--- src/rtl/pipe_stage_reg.sv ---
// pipe_stage_reg: parametrised valid/ready pipeline register with a two-entry
// skid buffer and synchronous flush. ready_o is decoded from state flops only,
// so it never combinationally depends on ready_i or valid_i.
// Optional performance counters are built when PIPE_STAGE_PERF_EN is defined;
// otherwise stall_cnt_o/beat_cnt_o are tied to zero.
module pipe_stage_reg #(
  parameter int                 DATA_W  = 32,
  parameter logic [DATA_W-1:0]  NOP_VAL = '0,
  parameter int                 CNT_W   = 16
) (
  input  logic              clk_i,
  input  logic              rst_i,
  input  logic              valid_i,
  output logic              ready_o,
  input  logic [DATA_W-1:0] data_i,
  input  logic              flush_i,
  output logic              valid_o,
  input  logic              ready_i,
  output logic [DATA_W-1:0] data_o,
  output logic [1:0]        occ_o,
  output logic [CNT_W-1:0]  stall_cnt_o,
  output logic [CNT_W-1:0]  beat_cnt_o
);

  // Encoding doubles as the occupancy count.
  typedef enum logic [1:0] {
    EMPTY = 2'd0,
    BUSY  = 2'd1,
    FULL  = 2'd2
  } state_e;

  state_e            state_q, state_d;
  logic [DATA_W-1:0] out_q, out_d;
  logic [DATA_W-1:0] skd_q, skd_d;
  logic              in_fire, out_fire;

  assign valid_o  = (state_q != EMPTY);
  assign ready_o  = (state_q != FULL);
  assign occ_o    = state_q;
  assign data_o   = out_q;
  assign in_fire  = valid_i & ready_o;
  assign out_fire = valid_o & ready_i;

  // Next-state and datapath selection; flush overrides normal traffic.
  always_comb begin
    state_d = state_q;
    out_d   = out_q;
    skd_d   = skd_q;
    if (flush_i) begin
      state_d = EMPTY;
      out_d   = NOP_VAL;
      skd_d   = NOP_VAL;
    end else begin
      case (state_q)
        EMPTY: begin
          if (in_fire) begin
            state_d = BUSY;
            out_d   = data_i;
          end
        end
        BUSY: begin
          if (in_fire && !out_fire) begin
            state_d = FULL;
            skd_d   = data_i;
          end else if (!in_fire && out_fire) begin
            state_d = EMPTY;
            out_d   = NOP_VAL;
          end else if (in_fire && out_fire) begin
            out_d   = data_i;
          end
        end
        FULL: begin
          if (out_fire) begin
            state_d = BUSY;
            out_d   = skd_q;
            skd_d   = NOP_VAL;
          end
        end
        default: begin
          state_d = EMPTY;
          out_d   = NOP_VAL;
          skd_d   = NOP_VAL;
        end
      endcase
    end
  end

  // State and payload registers with synchronous reset.
  always_ff @(posedge clk_i) begin
    if (rst_i) begin
      state_q <= EMPTY;
      out_q   <= NOP_VAL;
      skd_q   <= NOP_VAL;
    end else begin
      state_q <= state_d;
      out_q   <= out_d;
      skd_q   <= skd_d;
    end
  end

`ifdef PIPE_STAGE_PERF_EN
  logic [CNT_W-1:0] stall_q, stall_d;
  logic [CNT_W-1:0] beat_q, beat_d;

  // Saturating counters; flush deliberately leaves them alone.
  always_comb begin
    stall_d = stall_q;
    beat_d  = beat_q;
    if (valid_o && !ready_i && (stall_q != {CNT_W{1'b1}}))
      stall_d = stall_q + CNT_W'(1);
    if (out_fire && (beat_q != {CNT_W{1'b1}}))
      beat_d = beat_q + CNT_W'(1);
  end

  // Counter registers, cleared only by reset.
  always_ff @(posedge clk_i) begin
    if (rst_i) begin
      stall_q <= '0;
      beat_q  <= '0;
    end else begin
      stall_q <= stall_d;
      beat_q  <= beat_d;
    end
  end

  assign stall_cnt_o = stall_q;
  assign beat_cnt_o  = beat_q;
`else
  assign stall_cnt_o = '0;
  assign beat_cnt_o  = '0;
`endif

endmodule

--- config.mk ---
export PLATFORM = ihp-sg13g2
export DESIGN_NAME = pipe_stage_reg
export DESIGN_NICKNAME = d
export VERILOG_FILES = /design/src/rtl/pipe_stage_reg.sv
export SDC_FILE = /design/constraint.sdc
export NUM_CORES = 1
export LEC_CHECK = 0
export BUFFER_PORTS_ARGS = -buffer_cell sg13g2_buf_2
export CORE_MARGIN = 25
export CORE_UTILIZATION = 60
export CTS_CLUSTER_SIZE = 7
export DETAILED_ROUTE_END_ITERATION = 16
export PLACE_DENSITY_LB_ADDON = 0.3
export SLEW_MARGIN = 20
export SYNTH_ARGS = -nofsm -noshare
export SYNTH_HDL_FRONTEND = slang
export SYNTH_SLANG_ARGS = --single-unit
--- constraint.sdc ---
create_clock -name clk_i -period 2.1 [get_ports clk_i]
set_clock_uncertainty 0.05 [all_clocks]
set_input_delay 0.105 -clock clk_i [delete_from_list [all_inputs] [get_ports clk_i]]
set_output_delay 0.105 -clock clk_i [all_outputs]
set_load 0.01 [all_outputs]
==> results of run 1 <==
==> power by group <==
part           switching, W  internal, W
Combinational      0.000206     0.000148
Clock              0.000380     0.000594
Sequential        0.0000139      0.00174
==> final cells by class <==
type	instances	area (µm²)
inverters	36	201
flip-flops and latches	66	3230
repair buffers	158	1580
clock buffers	17	392
fillers	528	2850
clock inverters	14	76.2
multi-input cells	339	3430
tie cells	98	711
==> worst register-to-register path, stage delays in order, from the launching register on <==
cell and delay [ps]:
sg13g2_dfrbpq_1 280, sg13g2_mux2_2 170, sg13g2_mux2_2 190, sg13g2_buf_1 250, sg13g2_buf_2 230, sg13g2_nor2_2 60, sg13g2_nor3_2 100
==> through the flow <==
step           setup slack [ps]  total power, W  hold slack, ps  instance area [µm²]
2_1_floorplan              1030         0.00203             177                 8570
6_report                    561         0.00308            58.0                 9620
4_1_cts                     605         0.00309            46.9                 9620
3_3_place_gp                679         0.00207             219                 8610
5_1_grt                     497         0.00319            36.6                 9620
3_5_place_dp                618         0.00208             222                 8610
==> sequential cells by signal, indices dropped and copies added, names as in the netlist <==
name	count
occ_o	2
data_o	32
skd_q	32
==> metal layers <==
metal | vias to the layer above | part of all wire, %
Metal2 | 1639 | 54
Metal4 | 0 | 3.4
Metal3 | 119 | 43
Metal1 | 1996 | -
Metal5 | - | 0
==> Yosys cell counts <==
library cell	n
sg13g2_a21oi_1	64
sg13g2_a22oi_1	2
sg13g2_and2_1	2
sg13g2_buf_1	49
sg13g2_buf_16	7
sg13g2_buf_2	5
sg13g2_buf_4	5
sg13g2_buf_8	9
sg13g2_dfrbpq_1	66
sg13g2_inv_1	35
sg13g2_inv_4	1
sg13g2_mux2_1	32
sg13g2_mux2_2	2
sg13g2_nand2_1	67
sg13g2_nand2_2	1
sg13g2_nand2b_1	2
sg13g2_nor2_1	68
sg13g2_nor2_2	30
sg13g2_nor2b_2	1
sg13g2_nor3_1	3
sg13g2_nor3_2	30
sg13g2_o21ai_1	33
sg13g2_or2_1	1
sg13g2_or2_2	1
sg13g2_tiehi	1
sg13g2_tielo	1
==> kinds of logic (layout without fill, tap and decap cells) <==
kind of cell    Yosys count  after routing  synth area share, %
buf+inv                 111            225                 15.3
compound gates           99             99                 11.4
flops                    66             66                 41.0
other cells               2             98                0.184
mux                      34             34                 7.88
simple gates            206            206                 24.2
==> final timing paths <==
| kind | from | endpoint | cells after the start |
|---|---|---|---|
| worst max-delay path | ready_i | data_o[17] | 9 |
| worst min-delay path | flush_i | occ_o[1] | 3 |
| worst max register to register | occ_o[1] | data_o[17] | 6 |
| worst min register to register | data_o[21] | data_o[21] | 2 |
==> flow_summary.rst, run 1 <==
.. list-table::
   :header-rows: 1

   * - Metric
     - Value
   * - Initial antenna violation count
     - 0
   * - Number of max-fanout violations in the final report
     - 1
   * - Total Die Area
     - around 27000 µm²
   * - Number of buffers inserted by hold repair at cts
     - 33
   * - # Max-Cap Violations
     - 0
   * - Worst setup SP type
     - input pin
   * - Placement Rows
     - 29
   * - Number of buffers created by CTS
     - 17
   * - Gate family responsible for the most delay along the worst path
     - buffers and inverters
   * - PostCTS Resize Cnt
     - 0
   * - Vias in the first global route
     - 3907
   * - Count of unresolved DRC violations after routing
     - 0
   * - Result of the run
     - complete, but fails checks
   * - Antenna cells
     - 0
   * - Largest net degree at the start of global routing
     - 17
   * - Clock transition at the register clock pins on the worst setup and hold paths after CTS
     - 30 ps
   * - Root buffer cell
     - sg13g2_buf_4
   * - Initial core utilization
     - around 63%
   * - Crit path time final
     - approximately 1500 ps
   * - Worst slew margin relative to its limit
     - slightly below 90%
   * - Sequential-to-total area share from yosys stat
     - 41.0%
   * - Vertical extent of the die
     - roughly 160 µm
   * - Class of the most critical hold timing path
     - input pin to flop
   * - Largest cells by area after synthesis
     - sg13g2_dfrbpq_1 41%, sg13g2_a21oi_1 7.4%, sg13g2_mux2_1 7.4%
   * - Layout-stage area growth over the synthesis result
     - 22.1%
   * - Highest cell delay on the worst timing path
     - around 360 ps
   * - Worst-case register-to-register setup slack
     - ~650 ps
   * - Via-per-instance ratio
     - between 5 and 6
   * - Wirelength per Cell
     - 22.1 µm
   * - Number of unique standard cell types used by synthesis
     - 26
   * - Transition time at the pin with the least slew margin
     - between 200 and 300 ps
   * - Pre-antenna DRT Iters
     - 4
   * - Routability Congestion
     - around 0.56
   * - Number of placed instances with taps included
     - between 600 and 700
   * - Number of buffers added on ports
     - 72
   * - Number of slew-limit violations in the final report
     - 0
   * - Fraction of layout instances using a drive strength above 1
     - 21.6%
   * - Post-route non-filler standard cell count
     - approximately 730
   * - Floorplan Core Area
     - ~12000 µm²
   * - Metal4 capacity usage during global routing
     - less than 1%
   * - Final cycle utilization of the critical path
     - approximately three quarters
   * - P per Cell Area
     - approximately 320 nW/µm²
   * - Metal3 capacity usage during global routing
     - 12.6%
   * - Share of Yosys cell area claimed by the top area cell type
     - 41.0%
   * - Number of post-CTS setup repair buffers
     - 0
   * - Crit end category
     - flop
   * - GR Overflow Total
     - 0
   * - Worst path arrival time
     - 1700 ps
   * - Commonest cells after routing, fill and taps aside
     - 74 x sg13g2_buf_2, 68 x sg13g2_nor2_1, 67 x sg13g2_nand2_1
   * - Number of buffers and inverters on the critical path
     - 5
   * - Slowest CP cell
     - sg13g2_dlygate4sd3_1
   * - Maximum number of buffers from clock root to sink
     - 2
   * - X dimension of the die
     - between 150 and 200 µm
   * - Number of hold-slack violations in the final timing report
     - 0
   * - Post-synthesis instance area
     - 7880 µm²
   * - Ports
     - around 110
   * - Final total negative setup slack
     - 0 ps
   * - Max Clk Rate
     - between 0.6 and 0.7 GHz
   * - Yosys warnings
     - 1
   * - Path type of the worst setup path
     - input pin to flop
   * - Vias post-DR
     - roughly 3800
   * - Metal2 track demand over resource in global routing
     - 21.2%
   * - Most area-hungry cell type in the Yosys netlist
     - sg13g2_dfrbpq_1
   * - TAP cells
     - 0
   * - All-Layer GR Usage
     - 8.27%
   * - Post-synthesis average cell area
     - 15.2 µm²
   * - Leakage power summed over all cells
     - 243 nW
   * - CTS tree
     - built
   * - Final Routed Wirelength
     - roughly 16000 µm
   * - Failing checks
     - fanout limit
   * - Latest clock arrival within the worst-skew pair
     - between 300 and 400 ps
   * - DP Wirelength
     - around 12000 µm
   * - Worst EP required
     - 2260 ps
   * - Leading cell type in the layout, fill and taps excluded
     - sg13g2_buf_2
   * - Post-layout net count
     - 753
   * - Metal2 routed wirelength after detailed routing
     - 8680 µm
   * - Wire length on Metal3
     - 6850 µm
   * - Global-route wire length before repair
     - between 20000 and 30000 µm
   * - Routing layer with the top usage in global route
     - Metal2
   * - Post-layout util
     - between 70 and 80%
   * - Clock sink total
     - 66
   * - Metal4 wire length
     - 541 µm
   * - Number of DRC markers after the initial detailed-route iteration
     - between 200 and 250
   * - #FFs+latches synth
     - 66
   * - Final setup fails
     - 0
   * - Unrepaired setup endpoints after global routing
     - false
   * - Maximum net fanout on the critical path
     - 8
   * - Maximum ir drop on the vdd rail
     - about 3.5 mV
   * - Clock H-tree levels
     - 4
   * - Cells along the critical path
     - dlygate4sd3_1 -> buf_2 -> buf_1 -> mux2_2 -> mux2_2 -> buf_1 -> buf_2 -> nor2_2 -> nor3_2
   * - Number of nets with antenna violations after detailed routing
     - 0
   * - Cell count after synthesis
     - between 500 and 600
Power figures use the tool's default switching activity.
==> run 2, diff against run 1 <==
Settings changed: ABC_AREA set to 1, CORE_UTILIZATION 60 to 50.
Clock period 2.1 ns to 1.4 ns, I/O delays scaled along.
==> run 2 against run 1 <==
The flow still finishes with violations (fanout limit). Routed wire length fell by 1.3%. Combinational power grew 57%. Worst setup slack worse by 440 ps. Sequential share of layout area fell by 0.21 points. Clock power rose by 50%. Sequential power rose by 52%. Total power is 52% higher. Critical path depth is 1 lower. Via count rose by 2.8%. Register-to-register slack worse by 530 ps. Utilization is 12 points lower. Critical path type is now flop to flop. Critical endpoint is now data_o[27]. Largest cell class unchanged. Largest power group unchanged. Highest routed layer unchanged.
==> flow_summary.rst, run 2 <==
.. list-table::
   :header-rows: 1

   * - Metric
     - Value
   * - Number of buffers and inverters on the critical path
     - 3 (-2)
   * - Transition time at the pin with the least slew margin
     - 245 ps (-19.6 ps)
   * - Clock transition at the register clock pins on the worst setup and hold paths after CTS
     - 30 ps (about the same)
   * - Root buffer cell
     - sg13g2_buf_4
   * - Worst slew margin relative to its limit
     - 90.2% (+0.78 points)
   * - Vias post-DR
     - 3858 (+2.8%)
   * - Worst setup SP type
     - flop
   * - DP Wirelength
     - 12400 µm (+0.39%)
   * - Cell count after synthesis
     - 580 (+12%)
   * - Floorplan Core Area
     - 14800 µm² (+19%)
   * - Routability Congestion
     - 0.560 (+0.43%)
   * - Number of hold-slack violations in the final timing report
     - 0 (unchanged)
   * - Sequential cell fraction of total power
     - 56.9% (about the same)
   * - Most frequently used flop master after synthesis
     - sg13g2_dfrbpq_1
   * - Latest clock arrival within the worst-skew pair
     - 330 ps (about the same)
   * - All-Layer GR Usage
     - 7.18% (-1.1 points)
   * - Class of the most critical hold timing path
     - input pin to flop
   * - Clock H-tree levels
     - 4 (unchanged)
   * - Vias in the first global route
     - 4064 (+4.0%)
   * - Placement Rows
     - 32 (+10%)
   * - Number of placed instances with taps included
     - 734 (+11%)
   * - Cells along the critical path
     - nor2_2 -> nand2_2 -> buf_1 -> buf_1 -> buf_1 -> nand3_1 -> nor2_1 -> nor2_1
   * - Gate family responsible for the most delay along the worst path
     - buffers and inverters
   * - Startpoint of the most critical setup path
     - occ_o[1]
   * - Commonest cells after routing, fill and taps aside
     - 185 x sg13g2_nor2_1, 83 x sg13g2_buf_2, 69 x sg13g2_nand2_1
   * - Unrepaired setup endpoints after global routing
     - false
   * - GR Overflow Total
     - 0 (unchanged)
   * - Slowest CP cell
     - sg13g2_dfrbpq_1
   * - Via-per-instance ratio
     - 4.82 (-6.5%)
   * - Number of unique standard cell types used by synthesis
     - 22 (-15%)
   * - Final cycle utilization of the critical path
     - approximately nine tenths
   * - #FFs+latches synth
     - 66 (unchanged)
   * - Worst-case register-to-register setup slack
     - 120 ps (-530 ps)
   * - Post-layout util
     - 65.4% (-12 points)
   * - Number of max-fanout violations in the final report
     - 1 (unchanged)
   * - Post-layout net count
     - 825 (+9.6%)
   * - Reg2reg path depth
     - 8 (+2)
   * - Result of the run
     - complete, but fails checks
   * - Number of buffers created by CTS
     - 17 (unchanged)
   * - Power share of the combinational group
     - 11.9% (+0.4 points)
   * - Layout-stage area growth over the synthesis result
     - 27.6%
   * - Total Die Area
     - 30000 µm² (+11%)
   * - Worst path arrival time
     - 1440 ps (-260 ps)
   * - Initial core utilization
     - 51.3% (-12 points)
   * - # fillers
     - 786 (+49%)
   * - Switching power summed over all nets
     - 0.000898 W (+50%)
   * - Post-synthesis average cell area
     - 13.1 µm² (-14%)
   * - Worst Setup EP
     - data_o[27]
   * - Vertical extent of the die
     - 173 µm (+5.3%)
   * - Final total negative setup slack
     - 0 ps (unchanged)
   * - Maximum number of buffers from clock root to sink
     - 2 (unchanged)
   * - Highest cell delay on the worst timing path
     - 250 ps (-110 ps)
   * - Yosys warnings
     - 1 (unchanged)
   * - Number of post-CTS setup repair buffers
     - 0 (unchanged)
   * - Max Clk Rate
     - 0.781 GHz
   * - Failing checks
     - fanout limit
   * - Worst EP required
     - 1560 ps (-700 ps)
   * - Count of unresolved DRC violations after routing
     - 0 (unchanged)
   * - Synth top cells by count
     - 185 x sg13g2_nor2_1, 69 x sg13g2_nand2_1, 66 x sg13g2_dfrbpq_1
   * - Post-Place Worst Slack
     - 96.6 ps (-521 ps)
   * - Number of buffers added on ports
     - 72 (unchanged)
   * - Final Routed Wirelength
     - 15900 µm (-1.3%)
   * - Clock network fraction of total power
     - 31.2% (-0.4 points)
   * - Largest cells by area after synthesis
     - sg13g2_dfrbpq_1 43%, sg13g2_nor2_1 18%, sg13g2_nand2_1 6.6%
   * - Crit end category
     - flop
   * - Initial antenna violation count
     - 0 (unchanged)
   * - Number of slew-limit violations in the final report
     - 0 (unchanged)
   * - Path type of the worst setup path
     - flop to flop
   * - Setup slack after layout
     - 120 ps (-441 ps)
   * - Number of nets with antenna violations after detailed routing
     - 0 (unchanged)
   * - Leading cell type in the layout, fill and taps excluded
     - sg13g2_nor2_1
   * - TAP cells
     - 0 (unchanged)
   * - Largest net degree at the start of global routing
     - 17 (unchanged)
   * - Share of Yosys cell area claimed by the top area cell type
     - 42.6% (+1.5 points)
   * - Most area-hungry cell type in the Yosys netlist
     - sg13g2_dfrbpq_1
   * - Capturing point of the worst reg2reg path
     - data_o[27]
   * - P per Cell Area
     - 484 nW/µm² (+51%)
   * - Most repeated library cell on the critical path
     - sg13g2_buf_1
   * - Post-synthesis instance area
     - 7590 µm² (-3.6%)
   * - Global-route wire length before repair
     - 25200 µm (-0.17%)
   * - Maximum ir drop on the vdd rail
     - 7.87 mV (+130%)
   * - Sequential-to-total area share from yosys stat
     - 42.6% (+1.5 points)
   * - Clock sink total
     - 66 (unchanged)
   * - Most instantiated library cell after synthesis
     - sg13g2_nor2_1
   * - Leakage power summed over all cells
     - 372 nW (+53%)
   * - X dimension of the die
     - 173 µm (+5.3%)
   * - Fraction of layout instances using a drive strength above 1
     - 18.3% (-3.3 points)
   * - Pre-antenna DRT Iters
     - 4 (unchanged)
   * - Wirelength per Cell
     - 19.8 µm (-10%)
   * - Final setup fails
     - 0 (unchanged)
   * - Number of DRC markers after the initial detailed-route iteration
     - 207 (-11%)
   * - Crit Reg-Reg Startpoint
     - occ_o[1]
   * - Crit path time final
     - 1280 ps
   * - CTS tree
     - built
   * - Fraction of power spent switching nets
     - 19.2% (-0.27 points)
   * - Maximum net fanout on the critical path
     - 8 (unchanged)
   * - Post-route non-filler standard cell count
     - 800 (+9.9%)
   * - Internal Dissipation
     - 0.00379 W (+52%)
   * - Antenna cells
     - 0 (unchanged)
   * - Ports
     - 105 (unchanged)
   * - Instance count on the critical path
     - 8 (-1)
   * - # Max-Cap Violations
     - 0 (unchanged)
run 2: cells by family (layout without fill, tap and decap cells):
| family | Yosys count | after routing | share of synthesized area, % |
|---|---|---|---|
| buf+inv | 108 | 232 | 12.4 |
| other cells | 2 | 98 | 0.191 |
| compound gates | 8 | 8 | 0.979 |
| simple gates | 396 | 396 | 43.9 |
| flops | 66 | 66 | 42.6 |
run 2: worst min path at each step:
stage          slack, ps       start          to  cells past startpoint
3_3_place_gp         240  data_i[31]   skd_q[31]                      3
4_1_cts              100     flush_i  data_o[12]                      5
3_5_place_dp         230  data_i[31]   skd_q[31]                      3
6_report              90     flush_i   skd_q[24]                      4
2_1_floorplan        130     valid_i    occ_o[1]                      2
5_1_grt              100     flush_i  data_o[12]                      5
run 2: per-stage QoR:
stage          hold slack (ps)  power [W]  area (µm²)
2_1_floorplan              134    0.00307        8290
5_1_grt                    103    0.00488        9690
6_report                  93.1    0.00468        9690
4_1_cts                    100    0.00470        9670
3_3_place_gp               235    0.00317        8630
3_5_place_dp               226    0.00318        8630
run 2: worst register-to-register path: cells and delay by family (launching register included):
kind / cells / stage delay, ps
flops: 1 / 250
simple gates: 5 / 410
buf+inv: 3 / 460
run 2: timing repair:
action / 4_1_cts / 5_1_grt
hold buffers: 35 / 0
setup endpoints to repair: 0 / 30
gates resized for setup: 0 / 7
hold endpoints to repair: 39 / 0
run 2: area by class of cell:
class / instances / area (µm²) / area share [%]
multi-input cells: 404 / 3410 / 35.2
flip-flops and latches: 66 / 3240 / 33.4
repair buffers: 163 / 1650 / 17.0
tie cells: 98 / 711 / 7.34
clock buffers: 17 / 392 / 4.05
inverters: 38 / 212 / 2.19
clock inverters: 14 / 76.2 / 0.787
run 2: layer usage:
layer   routed length [µm]  share of wire [%]  global-route usage, %  vias to the layer above
Metal1                   -                  -                      -                     2107
Metal2                8060                 51                   17.5                     1664
Metal3                7360                 46                   11.8                       87
Metal4                 441                2.8                 0.0146                        0
Metal5                   0                  0                      0                        -
run 2: power groups by stage:
| stage | combinational [W] | clock [W] | sequential [W] |
|---|---|---|---|
| floorplan | 0.000370 | 0 | 0.00270 |
| global placement | 0.000477 | 0 | 0.00269 |
| detailed placement | 0.000484 | 0 | 0.00269 |
| CTS | 0.000546 | 0.00149 | 0.00267 |
| global route | 0.000625 | 0.00159 | 0.00267 |
| finish | 0.000555 | 0.00146 | 0.00267 |
==> run 3, diff against run 2 <==
Settings changed: CORE_ASPECT_RATIO set to 0.75.
==> run 3 against run 2 <==
Cell count decreased by 2.9%. Sequential cell count is the same. Worst setup slack worse by 9.6 ps. Maximum frequency fell by 0.74%. First-iteration DRC count increased by 12%. Largest power group unchanged. The flow still finishes with violations (fanout limit). Utilization increased by 1.9 points. Sequential share of layout area decreased by 0.15 points. Critical path depth increased by 1. Highest routed layer is now Metal5. Worst hold slack worse by 78 ps. Die area increased by 0.42%.
==> flow_summary.rst, run 3 (synthesis results as in run 2) <==
.. list-table::
   :header-rows: 1

   * - Metric
     - Value
   * - Crit path time final
     - 1290 ps (+9.61 ps)
   * - Number of buffers created by CTS
     - 17 (unchanged)
   * - Initial core utilization
     - 52.5% (+1.3 points)
   * - Class of the most critical hold timing path
     - input pin to flop
   * - Worst EP required
     - 1530 ps (-30 ps)
   * - Max Clk Rate
     - 0.775 GHz (-0.74%)
   * - Leading cell type in the layout, fill and taps excluded
     - sg13g2_nor2_1
   * - Routability Congestion
     - 0.560 (about the same)
   * - Clock H-tree levels
     - 4 (unchanged)
   * - Final Routed Wirelength
     - 16700 µm (+5.5%)
   * - Transition time at the pin with the least slew margin
     - 204 ps (-40.7 ps)
   * - Clock sink total
     - 66 (unchanged)
   * - Number of buffers added on ports
     - 72 (unchanged)
   * - Placement Rows
     - 27 (-16%)
   * - Maximum number of buffers from clock root to sink
     - 2 (unchanged)
   * - Startpoint of the most critical setup path
     - occ_o[0]
   * - Layout-stage area growth over the synthesis result
     - 28.1%
   * - Final total negative setup slack
     - 0 ps (unchanged)
   * - Total Die Area
     - 30100 µm² (+0.42%)
   * - Worst setup SP type
     - flop
   * - Number of hold-slack violations in the final timing report
     - 0 (unchanged)
   * - Initial antenna violation count
     - 0 (unchanged)
   * - Ports
     - 105 (unchanged)
   * - Root buffer cell
     - sg13g2_buf_8
   * - Crit end category
     - flop
   * - Count of unresolved DRC violations after routing
     - 0 (unchanged)
   * - Floorplan Core Area
     - 14500 µm² (-2.4%)
   * - Unrepaired setup endpoints after global routing
     - false
   * - Wirelength per Cell
     - 21.5 µm (+8.6%)
   * - Antenna cells
     - 0 (unchanged)
   * - Post-layout net count
     - 802 (-2.8%)
   * - X dimension of the die
     - 192 µm (+11%)
   * - Vertical extent of the die
     - 157 µm (-9.5%)
   * - GR Overflow Total
     - 0 (unchanged)
   * - Worst Setup EP
     - data_o[15]
   * - Failing checks
     - fanout limit
   * - Vias post-DR
     - 3834 (-0.62%)
   * - Crit Reg-Reg Startpoint
     - occ_o[0]
   * - TAP cells
     - 0 (unchanged)
   * - Number of DRC markers after the initial detailed-route iteration
     - 232 (+12%)
   * - Latest clock arrival within the worst-skew pair
     - 290 ps (-40 ps)
   * - Final cycle utilization of the critical path
     - 92.1% (+0.69 points)
   * - DP Wirelength
     - 13000 µm (+4.4%)
   * - Clock transition at the register clock pins on the worst setup and hold paths after CTS
     - 30 ps (about the same)
   * - Final setup fails
     - 0 (unchanged)
   * - Largest net degree at the start of global routing
     - 17 (unchanged)
   * - Pre-antenna DRT Iters
     - 4 (unchanged)
   * - Result of the run
     - complete, but fails checks
   * - Worst path arrival time
     - 1420 ps (-20 ps)
   * - Commonest cells after routing, fill and taps aside
     - 185 x sg13g2_nor2_1, 84 x sg13g2_buf_2, 69 x sg13g2_nand2_1
   * - Number of nets with antenna violations after detailed routing
     - 0 (unchanged)
   * - Worst-case register-to-register setup slack
     - 110 ps (about the same)
   * - Reg2reg path depth
     - 9 (+1)
   * - Global-route wire length before repair
     - 25900 µm (+3.1%)
   * - Via-per-instance ratio
     - 4.93 (+2.3%)
   * - Number of slew-limit violations in the final report
     - 0 (unchanged)
   * - Capturing point of the worst reg2reg path
     - data_o[15]
   * - Number of max-fanout violations in the final report
     - 1 (unchanged)
   * - Vias in the first global route
     - 4034 (-0.74%)
   * - Leakage power summed over all cells
     - 354 nW (-5.0%)
   * - Number of post-CTS setup repair buffers
     - 0 (unchanged)
   * - Maximum net fanout on the critical path
     - 8 (unchanged)
   * - P per Cell Area
     - 583 nW/µm² (+20%)
   * - Path type of the worst setup path
     - flop to flop
   * - Maximum ir drop on the vdd rail
     - 6.71 mV (-15%)
   * - # Max-Cap Violations
     - 0 (unchanged)
   * - Fraction of layout instances using a drive strength above 1
     - 19.8% (+1.6 points)
   * - CTS tree
     - built
   * - Worst slew margin relative to its limit
     - 91.8% (+1.6 points)
   * - Post-layout util
     - 67.3% (+1.9 points)
   * - All-Layer GR Usage
     - 7.59% (+0.41 points)
==> run 3: cell types whose count changed in the layout (fill, tap and decap cells not counted) <==
cell	delta
sg13g2_buf_1	-4
sg13g2_buf_8	-10
sg13g2_buf_4	+1
sg13g2_buf_2	+1
sg13g2_dlygate4sd3_1	-27
sg13g2_buf_16	+16
==> run 3: metal layers <==
metal	routed length [µm]	vias to the layer above	track usage, %	part of all wire [%]
Metal5	5	-	0	0.030
Metal4	425	2	0.0903	2.5
Metal3	7700	80	12.9	46
Metal2	8600	1685	18.0	51
Metal1	-	2067	-	-
==> run 3: worst min path at each step <==
| stage | depth (start not counted) | end | from | slack, ps |
|---|---|---|---|---|
| after floorplan | 2 | occ_o[1] | valid_i | 130 |
| after global placement | 3 | skd_q[20] | data_i[20] | 220 |
| after detailed placement | 3 | skd_q[20] | data_i[20] | 230 |
| after CTS | 5 | skd_q[4] | data_i[4] | 6 |
| after global routing | 5 | skd_q[4] | data_i[4] | 10 |
| final | 5 | skd_q[4] | data_i[4] | 10 |
==> run 3: what timing repair did <==
item,CTS,global route
hold buffers,8,0
gates resized for setup,0,10
hold endpoints to repair,7,0
setup endpoints to repair,0,27
==> run 3: report_power, final <==
group | switching, W | internal, W
clock | 0.000717 | 0.00174
combinational | 0.000313 | 0.000232
sequential | 0.0000234 | 0.00265
total | 0.00105 | 0.00462
==> run 3: stage by stage <==
step | instances | setup WS [ps] | hold slack (ps) | cell area [µm²] | total power (W)
CTS | 777 | 40.3 | 5.63 | 9710 | 0.00570
floorplan | 676 | 328 | 134 | 8290 | 0.00307
detailed placement | 738 | 71.3 | 228 | 8750 | 0.00320
global placement | 738 | 122 | 221 | 8750 | 0.00319
finish | 777 | 110 | 14.9 | 9730 | 0.00567
global route | 777 | 3.05 | 12.8 | 9730 | 0.00587
==> run 3: cell type report <==
| cell class | instances | area (µm²) |
|---|---|---|
| fillers | 756 | 4720 |
| multi-input cells | 404 | 3410 |
| flip-flops and latches | 66 | 3240 |
| repair buffers | 140 | 1340 |
| clock buffers | 17 | 749 |
| tie cells | 98 | 711 |
| inverters | 38 | 212 |
| clock inverters | 14 | 76.2 |
==> run 3: worst max-delay path, cell delays in order (launching register included) <==
cell             delay (ps)
sg13g2_dfrbpq_1         250
sg13g2_nor2_1           120
sg13g2_nor2b_1           90
sg13g2_nand2_1           90
sg13g2_nor2b_1          100
sg13g2_buf_2            140
sg13g2_buf_2            140
sg13g2_nor2b_1           70
sg13g2_nor2_1            80
sg13g2_nor2_1            40
